[src/rtl/clockrecv.sv]
// clockrecv: receiver for the MCS-4 two-phase clock (clk1/clk2) in the sysclk domain.
// Synchronizes clk1/clk2/SYNC, emits single-cycle edge strobes, checks pulse
// width and non-overlap, and tracks the 8-phase instruction cycle aligned by SYNC.
module clockrecv #(
    parameter int SYSCLK_TCY  = 20,
    parameter int SYNC_STAGES = 2,
    parameter int MIN_TPW     = 380
) (
    input  logic       sysclk,
    input  logic       sysrst_n,
    input  logic       clk1_in,
    input  logic       clk2_in,
    input  logic       sync_in,
    input  logic       err_clr,
    output logic       clk1_rise,
    output logic       clk1_fall,
    output logic       clk2_rise,
    output logic       clk2_fall,
    output logic [2:0] phase,
    output logic       locked,
    output logic       err_width,
    output logic       err_overlap,
    output logic       err_sync
);

    localparam int MIN_TPW_CYC = MIN_TPW / SYSCLK_TCY;
    localparam int CNT_W       = $clog2(2 * MIN_TPW_CYC + 1);
    localparam logic [CNT_W-1:0] CNT_MIN = CNT_W'(MIN_TPW_CYC);

    typedef enum logic {UNLOCKED = 1'b0, LOCKED = 1'b1} state_t;

    logic [SYNC_STAGES-1:0] clk1_sr, clk2_sr, sync_sr;
    logic                   clk1_dly, clk2_dly;
    logic                   clk1_lvl, clk2_lvl, sync_lvl;
    logic                   rise1_c, fall1_c, rise2_c, fall2_c;
    logic [CNT_W-1:0]       cnt1, cnt2;
    logic                   sync_seen;
    logic                   width_evt, overlap_evt, sync_evt;
    state_t                 state_q, state_d;
    logic [2:0]             phase_d;

    // Saturating increment: the counter parks at all-ones on very long pulses.
    function automatic logic [CNT_W-1:0] sat_inc(input logic [CNT_W-1:0] v);
        return (&v) ? v : v + 1'b1;
    endfunction

    assign clk1_lvl = clk1_sr[SYNC_STAGES-1];
    assign clk2_lvl = clk2_sr[SYNC_STAGES-1];
    assign sync_lvl = sync_sr[SYNC_STAGES-1];

    assign rise1_c = clk1_lvl & ~clk1_dly;
    assign fall1_c = ~clk1_lvl & clk1_dly;
    assign rise2_c = clk2_lvl & ~clk2_dly;
    assign fall2_c = ~clk2_lvl & clk2_dly;

    // A pulse is short if its high-cycle count at the falling edge is below the minimum.
    assign width_evt   = (fall1_c & (cnt1 < CNT_MIN)) | (fall2_c & (cnt2 < CNT_MIN));
    assign overlap_evt = clk1_lvl & clk2_lvl;
    assign locked      = (state_q == LOCKED);

    // Synchronizer chains, delayed copies for edge detection, and registered strobes.
    always_ff @(posedge sysclk or negedge sysrst_n) begin
        if (!sysrst_n) begin
            clk1_sr   <= '0;
            clk2_sr   <= '0;
            sync_sr   <= '0;
            clk1_dly  <= 1'b0;
            clk2_dly  <= 1'b0;
            clk1_rise <= 1'b0;
            clk1_fall <= 1'b0;
            clk2_rise <= 1'b0;
            clk2_fall <= 1'b0;
        end else begin
            clk1_sr   <= {clk1_sr[SYNC_STAGES-2:0], clk1_in};
            clk2_sr   <= {clk2_sr[SYNC_STAGES-2:0], clk2_in};
            sync_sr   <= {sync_sr[SYNC_STAGES-2:0], sync_in};
            clk1_dly  <= clk1_lvl;
            clk2_dly  <= clk2_lvl;
            clk1_rise <= rise1_c;
            clk1_fall <= fall1_c;
            clk2_rise <= rise2_c;
            clk2_fall <= fall2_c;
        end
    end

    // High-time counters; the rising cycle itself is the first high cycle counted.
    always_ff @(posedge sysclk or negedge sysrst_n) begin
        if (!sysrst_n) begin
            cnt1 <= '0;
            cnt2 <= '0;
        end else begin
            if (rise1_c)       cnt1 <= CNT_W'(1);
            else if (clk1_lvl) cnt1 <= sat_inc(cnt1);
            if (rise2_c)       cnt2 <= CNT_W'(1);
            else if (clk2_lvl) cnt2 <= sat_inc(cnt2);
        end
    end

    // SYNC is captured at the clk2 fall strobe and consumed by the next clk1 rise strobe.
    always_ff @(posedge sysclk or negedge sysrst_n) begin
        if (!sysrst_n)      sync_seen <= 1'b0;
        else if (clk2_fall) sync_seen <= sync_lvl;
        else if (clk1_rise) sync_seen <= 1'b0;
    end

    // Phase state register.
    always_ff @(posedge sysclk or negedge sysrst_n) begin
        if (!sysrst_n) begin
            state_q <= UNLOCKED;
            phase   <= 3'd0;
        end else begin
            state_q <= state_d;
            phase   <= phase_d;
        end
    end

    // Phase next-state: steps once per clk1 rise, realigns or drops lock on SYNC checks.
    always_comb begin
        state_d  = state_q;
        phase_d  = phase;
        sync_evt = 1'b0;
        if (clk1_rise) begin
            case (state_q)
                UNLOCKED: begin
                    phase_d = 3'd0;
                    if (sync_seen) state_d = LOCKED;
                end
                LOCKED: begin
                    if (sync_seen) begin
                        sync_evt = (phase != 3'd7);
                        phase_d  = 3'd0;
                    end else if (phase == 3'd7) begin
                        sync_evt = 1'b1;
                        phase_d  = 3'd0;
                        state_d  = UNLOCKED;
                    end else begin
                        phase_d = phase + 3'd1;
                    end
                end
                default: begin
                    state_d = UNLOCKED;
                    phase_d = 3'd0;
                end
            endcase
        end
    end

    // Sticky error flags; a new event in the clearing cycle keeps the flag set.
    always_ff @(posedge sysclk or negedge sysrst_n) begin
        if (!sysrst_n) begin
            err_width   <= 1'b0;
            err_overlap <= 1'b0;
            err_sync    <= 1'b0;
        end else begin
            err_width   <= (err_width   & ~err_clr) | width_evt;
            err_overlap <= (err_overlap & ~err_clr) | overlap_evt;
            err_sync    <= (err_sync    & ~err_clr) | sync_evt;
        end
    end

endmodule

[config.mk]
export PLATFORM = asap7
export DESIGN_NAME = clockrecv
export DESIGN_NICKNAME = d
export VERILOG_FILES = /design/src/rtl/clockrecv.sv
export SDC_FILE = /design/constraint.sdc
export NUM_CORES = 1
export LEC_CHECK = 0
export BUFFER_PORTS_ARGS = -buffer_cell BUFx2_ASAP7_75t_R
export CELL_PAD_IN_SITES_DETAIL_PLACEMENT = 0
export CELL_PAD_IN_SITES_GLOBAL_PLACEMENT = 1
export CORE_MARGIN = 3
export CORE_UTILIZATION = 47
export CORNER = WC
export DETAILED_ROUTE_END_ITERATION = 8
export PLACE_DENSITY = 0.82
export SYNTH_ARGS = -nofsm -noshare
export SYNTH_HDL_FRONTEND = slang
export SYNTH_SLANG_ARGS = --single-unit
[constraint.sdc]
# times in ps, capacitances in fF
create_clock -name sysclk -period 404 [get_ports sysclk]
set_input_delay 20.2 -clock sysclk [delete_from_list [all_inputs] [get_ports sysclk]]
set_output_delay 20.2 -clock sysclk [all_outputs]
set_load 2 [all_outputs]
**After elaboration in Yosys (flattened, before gate mapping)**

Index checks and enable logic that the tools add are counted.

- Bits in registers: 32
- Word-level logic and storage cells: 72

- $add $sub $neg: 3
- $lt $le $gt $ge: 2
- Equal/unequal tests: 4
- Mux-type cells: 19
- Bitwise gates (word level): 20
- Reductions and logical operators: 7

Operators with widths:

| cell | number |
|---|---|
| two-way mux 6 bit | 6 |
| adder 6 x 1 -> 6 bit (second input constant) | 2 |
| < comparator 6 x 5 -> 1 bit (second input constant) | 2 |
| AND reduction 6 bit | 2 |
| bitwise AND 1 bit | 10 |
| two-way mux 1 bit | 9 |
| two-way mux 3 bit | 2 |
| NOT 1 bit | 6 |
| case mux 3 bit (2 select lines) | 1 |
| nonzero test 2 bit | 3 |
| != test 2 bit (second input constant) | 2 |
| OR 1 bit | 4 |
| AND reduction 2 bit | 2 |
| adder 3 x 1 -> 3 bit (second input constant) | 1 |
| == test 3 bit (second input constant) | 1 |
| != test 3 bit (second input constant) | 1 |
| case mux 1 bit (2 select lines) | 1 |

**Depth between registers and ports, before layout**

Gate-level depths: netlist (run 1).

- Depth after elaboration: 6
- Mapped depth: 5
- Mapped depth without buffers: 4

**Worst setup path before layout (run 1)**

OpenSTA, ideal clock, no wires.

- Path kind: reg2reg
- Start: reg cnt2[1]
- End: reg cnt2[1]
- Library setup time: 40.0 ps
- Arrival: 302.9 ps
- Data required time: 364.0 ps
- Path slack: 61.1 ps
- Stages on the path, launching flop included: 5
- Buffers on the path: 0
- Period minus slack after synthesis: 342.9 ps
- Cells stage by stage: DFFASRHQNx1 > OR4x2 > OA21x2 > OA21x2 > OAI21x1

- Longest elaborated chain between the ends: 4
- Elaborated cells between the ends (all ways): 7
- Classes of those cells: add/sub (1); eq/ne (1); mux (3); reduce/logical (2)

Ends and longest elaborated chain:

| what | RTL line | RTL |
|---|---|---|
| start: declaration | 36 | `logic [CNT_W-1:0] cnt1, cnt2;` |
| start signal: assignment | 95 | `else if (clk2_lvl) cnt2 <= sat_inc(cnt2);` |
| adder 6 x 1 -> 6 bit | 44 | `return (&v) ? v : v + 1'b1;` |
| two-way mux 6 bit | 44 |  |
| two-way mux 6 bit | 95 |  |
| two-way mux 6 bit | 94 | `if (rise2_c) cnt2 <= CNT_W'(1);` |

Parallel ways exist; a longest one is shown, timed or not. The select of a mux whose other input is x is not followed.
A chain may end at the register's enable or synchronous reset.

**Worst setup path in the final report (run 1)**

- Start: reg cnt1[2]
- End: reg cnt1[4]

- Longest elaborated chain between the ends: 4
- Elaborated cells between the ends (all ways): 7
- Classes of those cells: add/sub (1); eq/ne (1); mux (3); reduce/logical (2)

Ends and longest elaborated chain:

| what | RTL line | RTL |
|---|---|---|
| start: declaration | 36 |  |
| start signal: assignment | 93 | `else if (clk1_lvl) cnt1 <= sat_inc(cnt1);` |
| adder 6 x 1 -> 6 bit | 44 |  |
| two-way mux 6 bit | 44 |  |
| two-way mux 6 bit | 93 |  |
| two-way mux 6 bit | 92 | `if (rise1_c) cnt1 <= CNT_W'(1);` |

Parallel ways exist; a longest one is shown, timed or not. The select of a mux whose other input is x is not followed.

==> impl_metrics.json, run 1 <==
{
  "status": "complete, but fails checks",
  "violations": "hold timing",
  "clockBufferDepth": 2,
  "drive_gt1_frac": 0.3010,
  "max_slew.worst_pin.slew_ps": 208.8,
  "whs_ps": -0.6620,
  "fin_nets": 211,
  "vias": 1430,
  "drv_cap": 0,
  "clk_latency_ps": 75,
  "timing.slew.headroom": 0.3475,
  "route.m3.wl_um": 189,
  "wire_per_inst_um": 1.488,
  "crit_start": "cnt1[2]$_DFFE_PN0P_",
  "area_growth_pct": 24.72,
  "io_pins": 17,
  "p_per_area_mw_per_mm2": 6280,
  "finalWirelength_um": 378,
  "gp_congestion": 0.5173,
  "grtUsageTotal": 0.02981,
  "grt_pass1_wl_um": 629,
  "r2r_setup_slack_ps": 69,
  "setup_tns_ps": 0,
  "ys_seq_elements": 32,
  "fp.dieW_um": 12.73,
  "start_util": 0.4906,
  "rsz0062_at_grt": "false",
  "dp_hpwl_um": 279.8,
  "post_cts_resized": 0,
  "num_antenna_cells": 0,
  "route.detailed.drc": 0,
  "worst-setup-path-type": "register to register",
  "crit_path_end": "cnt1[4]$_DFFE_PN0P_",
  "yosysWarnings": 1,
  "finalSetupViolations": 0,
  "end_kind": "register",
  "vdd_drop_max_mv": 1.308,
  "r2r-end": "cnt1[4]$_DFFE_PN0P_",
  "r2r_cells": 4,
  "overflow": 0,
  "core_area_um2": 43.39,
  "critPathMaxFanout": 5,
  "path_clk_slew_ps": 45,
  "cts_sinks": 32,
  "leakagePower_nw": 226.8,
  "cts-root-buf": "BUFx2",
  "crit_path_top_delay_cell": "DFFASRHQNx1",
  "fin_skew_ps": 6.983,
  "postRouteAntennaNets": 0,
  "drtPass1Iterations": 3,
  "grt_max_degree": 33,
  "vias_per_cell": 5.630,
  "rows": 24,
  "fin_crit_ps": 335.5,
  "wl_m2_um": 142,
  "synthDistinctLibCells": 24,
  "dieArea_um2": 162.0,
  "crit_path_start_kind": "register",
  "crit_chain": "OR4x1 -> OR3x1 -> AO21x1 -> AND2x2",
  "m4WireLength_um": 32,
  "synth_cells": 141,
  "timing.final.max_slew_violations": 0,
  "crit_required_ps": 474,
  "htreeDepth": 2,
  "finalCritPeriodShare": 0.8304,
  "cts_tree": "done",
  "grt_pass1_vias": 1388,
  "fmaxAchievable_mhz": 2981,
  "drtIter0Drc": 61,
  "die_h_um": 12.73,
  "avgSynthCellArea_um2": 0.1510,
  "numCtsBuffers": 5,
  "cp.arrival_ps": 406,
  "hold_violations": 4,
  "r2r-start": "cnt1[2]$_DFFE_PN0P_",
  "numPortBuffers": 16,
  "hold_path_class": "primary input to async pin",
  "critPathMaxStageDelay_ps": 126,
  "ys_seq_area_frac": 0.5699,
  "syn-cell-area_um2": 21.29
}
-- worst min path at each step --
stage,startpoint,end,slack (ps),depth (start not counted)
5_1_grt,err_clr,err_overlap$_DFF_PN0_,4,4
2_1_floorplan,sysrst_n,clk1_dly$_DFF_PN0_,-8,0
3_3_place_gp,clk1_in,clk1_sr[0]$_DFF_PN0_,27,1
6_report,sysrst_n,cnt2[1]$_DFFE_PN0P_,-0.7,2
4_1_cts,sysrst_n,cnt2[0]$_DFFE_PN0P_,0.3,2
3_5_place_dp,clk2_in,clk2_sr[0]$_DFF_PN0_,27,1
-- sequential cells by signal, summed over array words and instances, names as in the netlist --
name         flops
err_overlap      1
sync_sr          2
cnt1             6
err_width        1
clk1_rise        1
cnt2             6
clk2_sr          2
clk1_dly         1
clk1_sr          2
err_sync         1
clk2_rise        1
sync_seen        1
phase            3
clk2_dly         1
locked           1
clk1_fall        1
clk2_fall        1
-- metrics by stage --
| stage | instance area [µm²] | setup WS [ps] | util | cells | power (mW) |
|---|---|---|---|---|---|
| 2_1_floorplan | 22.64 | 61.07 | - | 172 | 0.1129 |
| 3_3_place_gp | 24.99 | 73.83 | 0.5759 | 234 | 0.1235 |
| 3_5_place_dp | 24.99 | 69.17 | 0.5759 | 234 | 0.1243 |
| 4_1_cts | 26.55 | 68.23 | 0.6119 | 254 | 0.1678 |
| 5_1_grt | 26.55 | 60.20 | 0.6119 | 254 | 0.1737 |
| 6_report | 26.55 | 68.50 | 0.6119 | 254 | 0.1667 |
-- per-layer routing --
layer / track usage / share of wire
M7: 0 / 0
M2: 0.06087 / 0.38
M6: 0 / 0
M3: 0.05791 / 0.50
M5: 0.01136 / 0.034
M4: 0.01529 / 0.085
-- layout by cell type, fill, tap and decap left out, types with 2 or more instances in the layout --
master and instances:
AND2x2 6, AND3x1 2, AND4x1 2, AO21x1 9, AO32x1 2, AOI21x1 4, AOI22x1 2, BUFx2 39
DFFASRHQNx1 32, INVx1 29, NAND2x1 2, NOR2x1 5, OA211x2 5, OA21x2 6, OAI21x1 6, OR2x2 2
OR3x1 9, OR4x1 7, TIEHIx1 32
-- power breakdown --
| part | switching, mW | internal (mW) | leakage [nW] |
|---|---|---|---|
| Sequential | 0.00776 | 0.0673 | 72.5 |
| Combinational | 0.0249 | 0.0235 | 144 |
| Clock | 0.0229 | 0.0201 | 9.90 |
-- what timing repair did --
item / in CTS / in global routing
endpoints found under the setup margin: 0 / 0
hold buffers: 12 / 0
setup buffers: 0 / 0
endpoints found under the hold margin: 38 / 0
-- synthesized netlist by cell type --
| master | count | share of area |
|---|---|---|
| AND3x1 | 2 | 0.0082 |
| AO21x1 | 9 | 0.037 |
| AND2x2 | 6 | 0.025 |
| OA21x2 | 6 | 0.029 |
| OR4x1 | 7 | 0.034 |
| OR4x2 | 1 | 0.0055 |
| TIEHIx1 | 1 | 0.0021 |
| OAI21x1 | 6 | 0.033 |
| NOR2x1 | 5 | 0.021 |
| BUFx2 | 5 | 0.017 |
| AND4x1 | 2 | 0.0096 |
| INVx1 | 29 | 0.060 |
| XNOR2x2 | 1 | 0.0075 |
| DFFASRHQNx1 | 32 | 0.57 |
| NAND2x1 | 2 | 0.0082 |
| OR2x2 | 2 | 0.0082 |
| BUFx6f | 1 | 0.0068 |
| AO22x1 | 1 | 0.0062 |
| OR3x1 | 9 | 0.037 |
| AOI22x1 | 2 | 0.014 |
| INVx2 | 1 | 0.0027 |
| OA211x2 | 5 | 0.027 |
| AO32x1 | 2 | 0.011 |
| AOI21x1 | 4 | 0.022 |
-- cells by family after synthesis --
kind of cell,Yosys count,synth area share
AND/OR/NAND/NOR,36,0.1555
buffers and inverters,36,0.08630
AO/OA/AOI/OAI,35,0.1788
flip-flops,32,0.5699
XOR/XNOR,1,0.007534
other,1,0.002055
-- critical path, delay by kind of cell, from the launching register on --
| kind | cells | cell delay, ps |
|---|---|---|
| AO/OA/AOI/OAI | 1 | 32 |
| flip-flops | 1 | 126 |
| AND/OR/NAND/NOR | 3 | 172 |
-- layout make-up --
cell class                      instances  area [µm²]
Clock buffer                            8      0.6853
Sequential cell                        32       12.13
Multi-Input combinational cell         72       7.275
Tap cell                               48       1.400
Timing Repair Buffer                   32       2.333
Fill cell                             233       16.84
Tie cell                               32       1.400
Inverter                               30       1.327
Power figures use the tool's default switching activity.
==> inputs of run 2 (changes only) <==
- ABC_AREA: not set -> 1
- CORE_UTILIZATION: 47 -> 43
- PLACE_DENSITY: 0.82 -> 0.78
- clock period: 404 -> 280 ps (I/O delays scaled with it)
==> run 2 against run 1 <==
Net effect:
- the run ends with setup timing unresolved
- worst setup slack got worse by 110 ps
- clock power rose by 60%
- non-clock buffer count rose by 55
- via count rose by 19%
- combinational power rose to 2.9 times the previous value
- die area rose by 14%
==> impl_metrics.json, run 2 <==
{
  "timing.final.max_slew_violations": 0,
  "htreeDepth": 2,
  "setup_tns_ps": -434.4,
  "drtIter0Drc": 67,
  "crit_path_start_kind": "register",
  "leakagePower_nw": 350.6,
  "io_pins": 17,
  "syn-cell-area_um2": 24.60,
  "async_reset_ff_frac": 1.000,
  "grt_use_m3": 0.06390,
  "synthDistinctLibCells": 26,
  "violations": "setup timing",
  "fin_skew_ps": 7.096,
  "yosysTopAreaCell": "DFFASRHQNx1",
  "ys_seq_elements": 32,
  "dieArea_um2": 184.0,
  "vias": 1698,
  "p_per_area_mw_per_mm2": 9308,
  "grt_max_degree": 33,
  "cp.arrival_ps": 372,
  "numCtsBuffers": 5,
  "overflow": 0,
  "grt_pass1_vias": 1744,
  "hold_path_class": "primary input to register",
  "end_kind": "register",
  "fin_nets": 295,
  "final_cell_mix": "65 x BUFx2, 32 x DFFASRHQNx1, 32 x TIEHIx1",
  "clk_latency_ps": 75,
  "start_util": 0.4495,
  "vias_per_cell": 4.936,
  "vdd_drop_max_mv": 2.079,
  "placed_cell_area_um2": 31.77,
  "core_area_um2": 54.72,
  "max_slew.worst_pin.slew_ps": 208.9,
  "dp_hpwl_um": 358.2,
  "timing.slew.headroom": 0.3472,
  "rsz0062_at_grt": "true",
  "post-route-util": 0.6435,
  "grt-busiest-layer": "M2",
  "numPortBuffers": 16,
  "critPathMaxFanout": 5,
  "cts_tree": "done",
  "postRouteAntennaNets": 0,
  "clockBufferDepth": 2,
  "synth_commonest_cells": "32 x DFFASRHQNx1, 31 x INVx1, 27 x NAND2x1",
  "ys_seq_area_frac": 0.4932,
  "grt_pass1_wl_um": 783,
  "wire_per_inst_um": 1.282,
  "fp.dieW_um": 13.56,
  "cts_sinks": 32,
  "hold_violations": 0,
  "final_common_cell": "BUFx2",
  "finalWirelength_um": 441,
  "num_antenna_cells": 0,
  "worst-setup-path-type": "register to register",
  "path_clk_slew_ps": 47,
  "drive_gt1_frac": 0.4138,
  "drtPass1Iterations": 4,
  "use_m2": 0.07061,
  "synth.most_common_cell": "DFFASRHQNx1",
  "synth_area_leaders": "DFFASRHQNx1 49%, NAND2x1 9.6%, OAI21x1 5.7%",
  "yosys_most_used_dff": "DFFASRHQNx1",
  "fin_crit_ps": 325.3,
  "yosysWarnings": 1,
  "rows": 27,
  "status": "complete, but fails checks",
  "post-route-cell-area_um2": 35.21,
  "yosysTopAreaCellShare": 0.4932,
  "route.detailed.drc": 0,
  "drv_cap": 0,
  "grtUsageTotal": 0.03243,
  "total_power_mw": 0.3277,
  "cts-root-buf": "BUFx2",
  "synth_cells": 168,
  "top_regs": "cnt1: 6 flops, cnt2: 6 flops, phase: 3 flops",
  "avgSynthCellArea_um2": 0.1464,
  "finalSetupViolations": 14,
  "fmaxAchievable_mhz": 3074,
  "die_h_um": 13.56,
  "setup_ws_ps": -45.29,
  "use_m4": 0.01392,
  "finalCritPeriodShare": 1.162,
  "crit_required_ps": 327,
  "gp_congestion": 0.5886,
  "area_growth_pct": 43.16
}
-- run 2: timing repair --
| item | in CTS | in global routing |
|---|---|---|
| pin swaps | 11 | 6 |
| endpoints found under the setup margin | 17 | 20 |
| hold buffers | 13 | 0 |
| setup buffers | 11 | 2 |
| resized for setup | 21 | 15 |
| endpoints found under the hold margin | 38 | 0 |
-- run 2: path summary, 6_finish.rpt --
path	startpoint	endpoint	slack, ps	depth (start not counted)
min in group asynchronous	sysrst_n	cnt2[2]$_DFFE_PN0P_	16	3
max in group asynchronous	sysrst_n	cnt1[3]$_DFFE_PN0P_	210	3
worst min register to register	clk2_sr[0]$_DFF_PN0_	clk2_sr[1]$_DFF_PN0_	68	1
worst min-delay path	clk1_in	clk1_sr[0]$_DFF_PN0_	10	4
worst max register to register	cnt2[1]$_DFFE_PN0P_	cnt2[3]$_DFFE_PN0P_	-45	6
worst max-delay path	cnt2[1]$_DFFE_PN0P_	cnt2[3]$_DFFE_PN0P_	-45	6
-- run 2: area by class of cell --
class	count	area, µm²
fillers	311	19.51
flip-flops and latches	32	12.13
multi-input cells	94	10.19
repair buffers	87	7.203
inverters	37	1.925
well taps	54	1.575
tie cells	32	1.400
clock buffers	7	0.7144
clock inverters	1	0.07290
-- run 2: per-layer routing --
layer,vias to the layer above,routed length [µm]
M1,717,-
M2,909,181
M3,60,215
M4,12,34
M5,0,10
M6,0,0
M7,-,0
-- run 2: stage by stage --
step / setup slack, ps / hold slack (ps) / cells
after floorplan: -55.05 / -14.25 / 199
after global placement: -37.55 / 21.04 / 312
after detailed placement: -44.83 / 21.36 / 312
after CTS: -45.55 / 6.985 / 343
after global routing: -57.01 / 2.919 / 344
final: -45.29 / 9.632 / 344
-- run 2: where the power goes --
part / switching (mW) / internal, mW / leakage [nW]
combinational: 0.0667 / 0.0740 / 265
sequential: 0.0128 / 0.105 / 73.7
clock: 0.0347 / 0.0341 / 12.4
-- run 2: critical path, cell delays in order (launching register included) --
cell         delay [ps]
DFFASRHQNx1         109
NOR2x2               35
NAND3x2              34
NOR2x2               23
AOI21x1              49
NAND2x1              27
NAND2x1              19
-- run 2: cell families (layout without fill, tap and decap cells) --
| group | count (synthesis) | count (layout) | synth area share |
|---|---|---|---|
| buffers and inverters | 41 | 132 | 0.09603 |
| xor gates and xnor gates | 1 | 1 | 0.006520 |
| other | 1 | 32 | 0.001778 |
| and+or+nand+nor | 64 | 64 | 0.2697 |
| DFF | 32 | 32 | 0.4932 |
| AOI/OAI and AO/OA | 29 | 29 | 0.1328 |
==> inputs of run 3 (changes only) <==
- GPL_TIMING_DRIVEN: not set -> 0
==> run 3 against run 2 <==
Net effect:
- the run still ends with setup timing unresolved
- worst setup slack worse by 1.7 ps
- combinational power down 18%
- cell count down 7.0%
- via count down 3.8%
- critical path type unchanged
- largest cell class unchanged
- highest routed layer unchanged
==> impl_metrics.json, run 3 (synthesized netlist as in run 2, its figures left out) <==
{
  "area_growth_pct": 34.09,
  "dp_cells": 269,
  "drive_gt1_frac": 0.3609,
  "numPortBuffers": 16,
  "clockBufferDepth": 2,
  "dieArea_um2": 184.0,
  "drv_cap": 0,
  "stdcell_count": 320,
  "crit_path_start_kind": "register",
  "drtPass1Iterations": 3,
  "path_delay_family": "flip-flops",
  "setup_ws_ps": -46.97,
  "die_h_um": 13.56,
  "grt-busiest-layer": "M2",
  "drtIter0Drc": 33,
  "fin_nets": 272,
  "setup_tns_ps": -445.2,
  "overflow": 0,
  "r2r_setup_slack_ps": -47,
  "cts_tree": "done",
  "finalWirelength_um": 433,
  "p_per_area_mw_per_mm2": 8949,
  "fin_skew_ps": 6.496,
  "critPathMaxStageDelay_ps": 107,
  "timing.final.max_slew_violations": 0,
  "htreeDepth": 2,
  "seqCellArea_um2": 12.13,
  "status": "complete, but fails checks",
  "num_antenna_cells": 0,
  "finalSetupViolations": 15,
  "final_common_cell": "BUFx2",
  "grt_use_m3": 0.05435,
  "use_m2": 0.06659,
  "leakagePower_nw": 306.0,
  "top_regs": "cnt1: 6 flops, cnt2: 6 flops, phase: 3 flops",
  "max_slew.worst_pin.slew_ps": 217.5,
  "crit_path_top_delay_cell": "DFFASRHQNx1",
  "dp_hpwl_um": 308.8,
  "numCtsBuffers": 5,
  "multiInputGateArea_um2": 10.19,
  "crit_buf_inv": 1,
  "cts_sinks": 32,
  "worst-setup-path-type": "register to register",
  "io_pins": 17,
  "fillers": 277,
  "route.detailed.drc": 0,
  "whs_ps": 11.18,
  "hold_violations": 0,
  "vias_per_cell": 5.103,
  "grt_pass1_vias": 1494,
  "violations": "setup timing",
  "start_util": 0.4495,
  "crit_chain": "NOR2x2 -> NAND3x2 -> NOR2x2 -> AOI21x1 -> INVx1 -> AOI21x1",
  "fmaxAchievable_mhz": 3058,
  "final_cell_mix": "57 x BUFx2, 32 x DFFASRHQNx1, 32 x TIEHIx1",
  "use_m4": 0.01327,
  "postRouteAntennaNets": 0,
  "fin_crit_ps": 327.0,
  "path_clk_slew_ps": 44,
  "end_kind": "register",
  "fp.dieW_um": 13.56,
  "critPathMaxFanout": 5,
  "cts-root-buf": "BUFx2",
  "rows": 27,
  "vias": 1633,
  "core_area_um2": 54.72,
  "finalCritPeriodShare": 1.168,
  "hold_path_class": "primary input to register",
  "grt_pass1_wl_um": 696,
  "clk_latency_ps": 74,
  "gp_congestion": 0.5636,
  "vdd_drop_max_mv": 1.920,
  "rsz0062_at_grt": "true",
  "grt_max_degree": 33,
  "crit_required_ps": 330,
  "wire_per_inst_um": 1.353,
  "cp.arrival_ps": 377,
  "timing.slew.headroom": 0.3202,
  "grtUsageTotal": 0.02968
}
run 3: worst reg2reg max path: stages (launching register included):
cell and delay, ps:
DFFASRHQNx1 107, NOR2x2 38, NAND3x2 37, NOR2x2 25, AOI21x1 47, INVx1 28
AOI21x1 21
run 3: worst paths after layout:
check	startpoint	end	depth (start not counted)
worst min register to register	clk1_sr[0]$_DFF_PN0_	clk1_sr[1]$_DFF_PN0_	1
worst min-delay path	sync_in	sync_sr[0]$_DFF_PN0_	4
max in group asynchronous	sysrst_n	cnt1[3]$_DFFE_PN0P_	3
worst max-delay path	cnt2[1]$_DFFE_PN0P_	cnt2[0]$_DFFE_PN0P_	6
worst max register to register	cnt2[1]$_DFFE_PN0P_	cnt2[0]$_DFFE_PN0P_	6
min in group asynchronous	sysrst_n	cnt2[3]$_DFFE_PN0P_	3
run 3: layout make-up:
| cell class | count | share of cell area |
|---|---|---|
| flip-flops and latches | 32 | 0.3678 |
| multi-input cells | 94 | 0.3090 |
| repair buffers | 60 | 0.1406 |
| inverters | 37 | 0.05836 |
| well taps | 54 | 0.04775 |
| tie cells | 32 | 0.04244 |
| clock buffers | 7 | 0.01945 |
| plain buffers | 4 | 0.01459 |
run 3: repair_timing:
action	4_1_cts	5_1_grt
hold endpoints to repair	38	0
pin swaps	16	10
setup buffers	23	8
hold buffers	13	0
gates resized for setup	13	3
setup endpoints to repair	15	16
run 3: metal layers:
metal | share of wire | routed length, µm
M2 | 0.42 | 182
M3 | 0.48 | 206
M4 | 0.076 | 33
M5 | 0.025 | 11
M6 | 0 | 0
M7 | 0 | 0
run 3: through the flow:
stage / total power, mW / setup WS [ps] / util / cell area (µm²)
6_report: 0.2951 / -46.97 / 0.6027 / 32.98
3_3_place_gp: 0.2129 / -74.14 / 0.5244 / 28.69
2_1_floorplan: 0.1934 / -55.05 / - / 25.95
3_5_place_dp: 0.2145 / -80.45 / 0.5244 / 28.69
4_1_cts: 0.2905 / -47.78 / 0.5913 / 32.35
5_1_grt: 0.3092 / -59.17 / 0.6027 / 32.98
run 3: power breakdown:
| group | internal [mW] | total [mW] | switching [mW] |
|---|---|---|---|
| registers | 0.105 | 0.117 | 0.0122 |
| clock network | 0.0286 | 0.0615 | 0.0329 |
| logic | 0.0543 | 0.116 | 0.0619 |
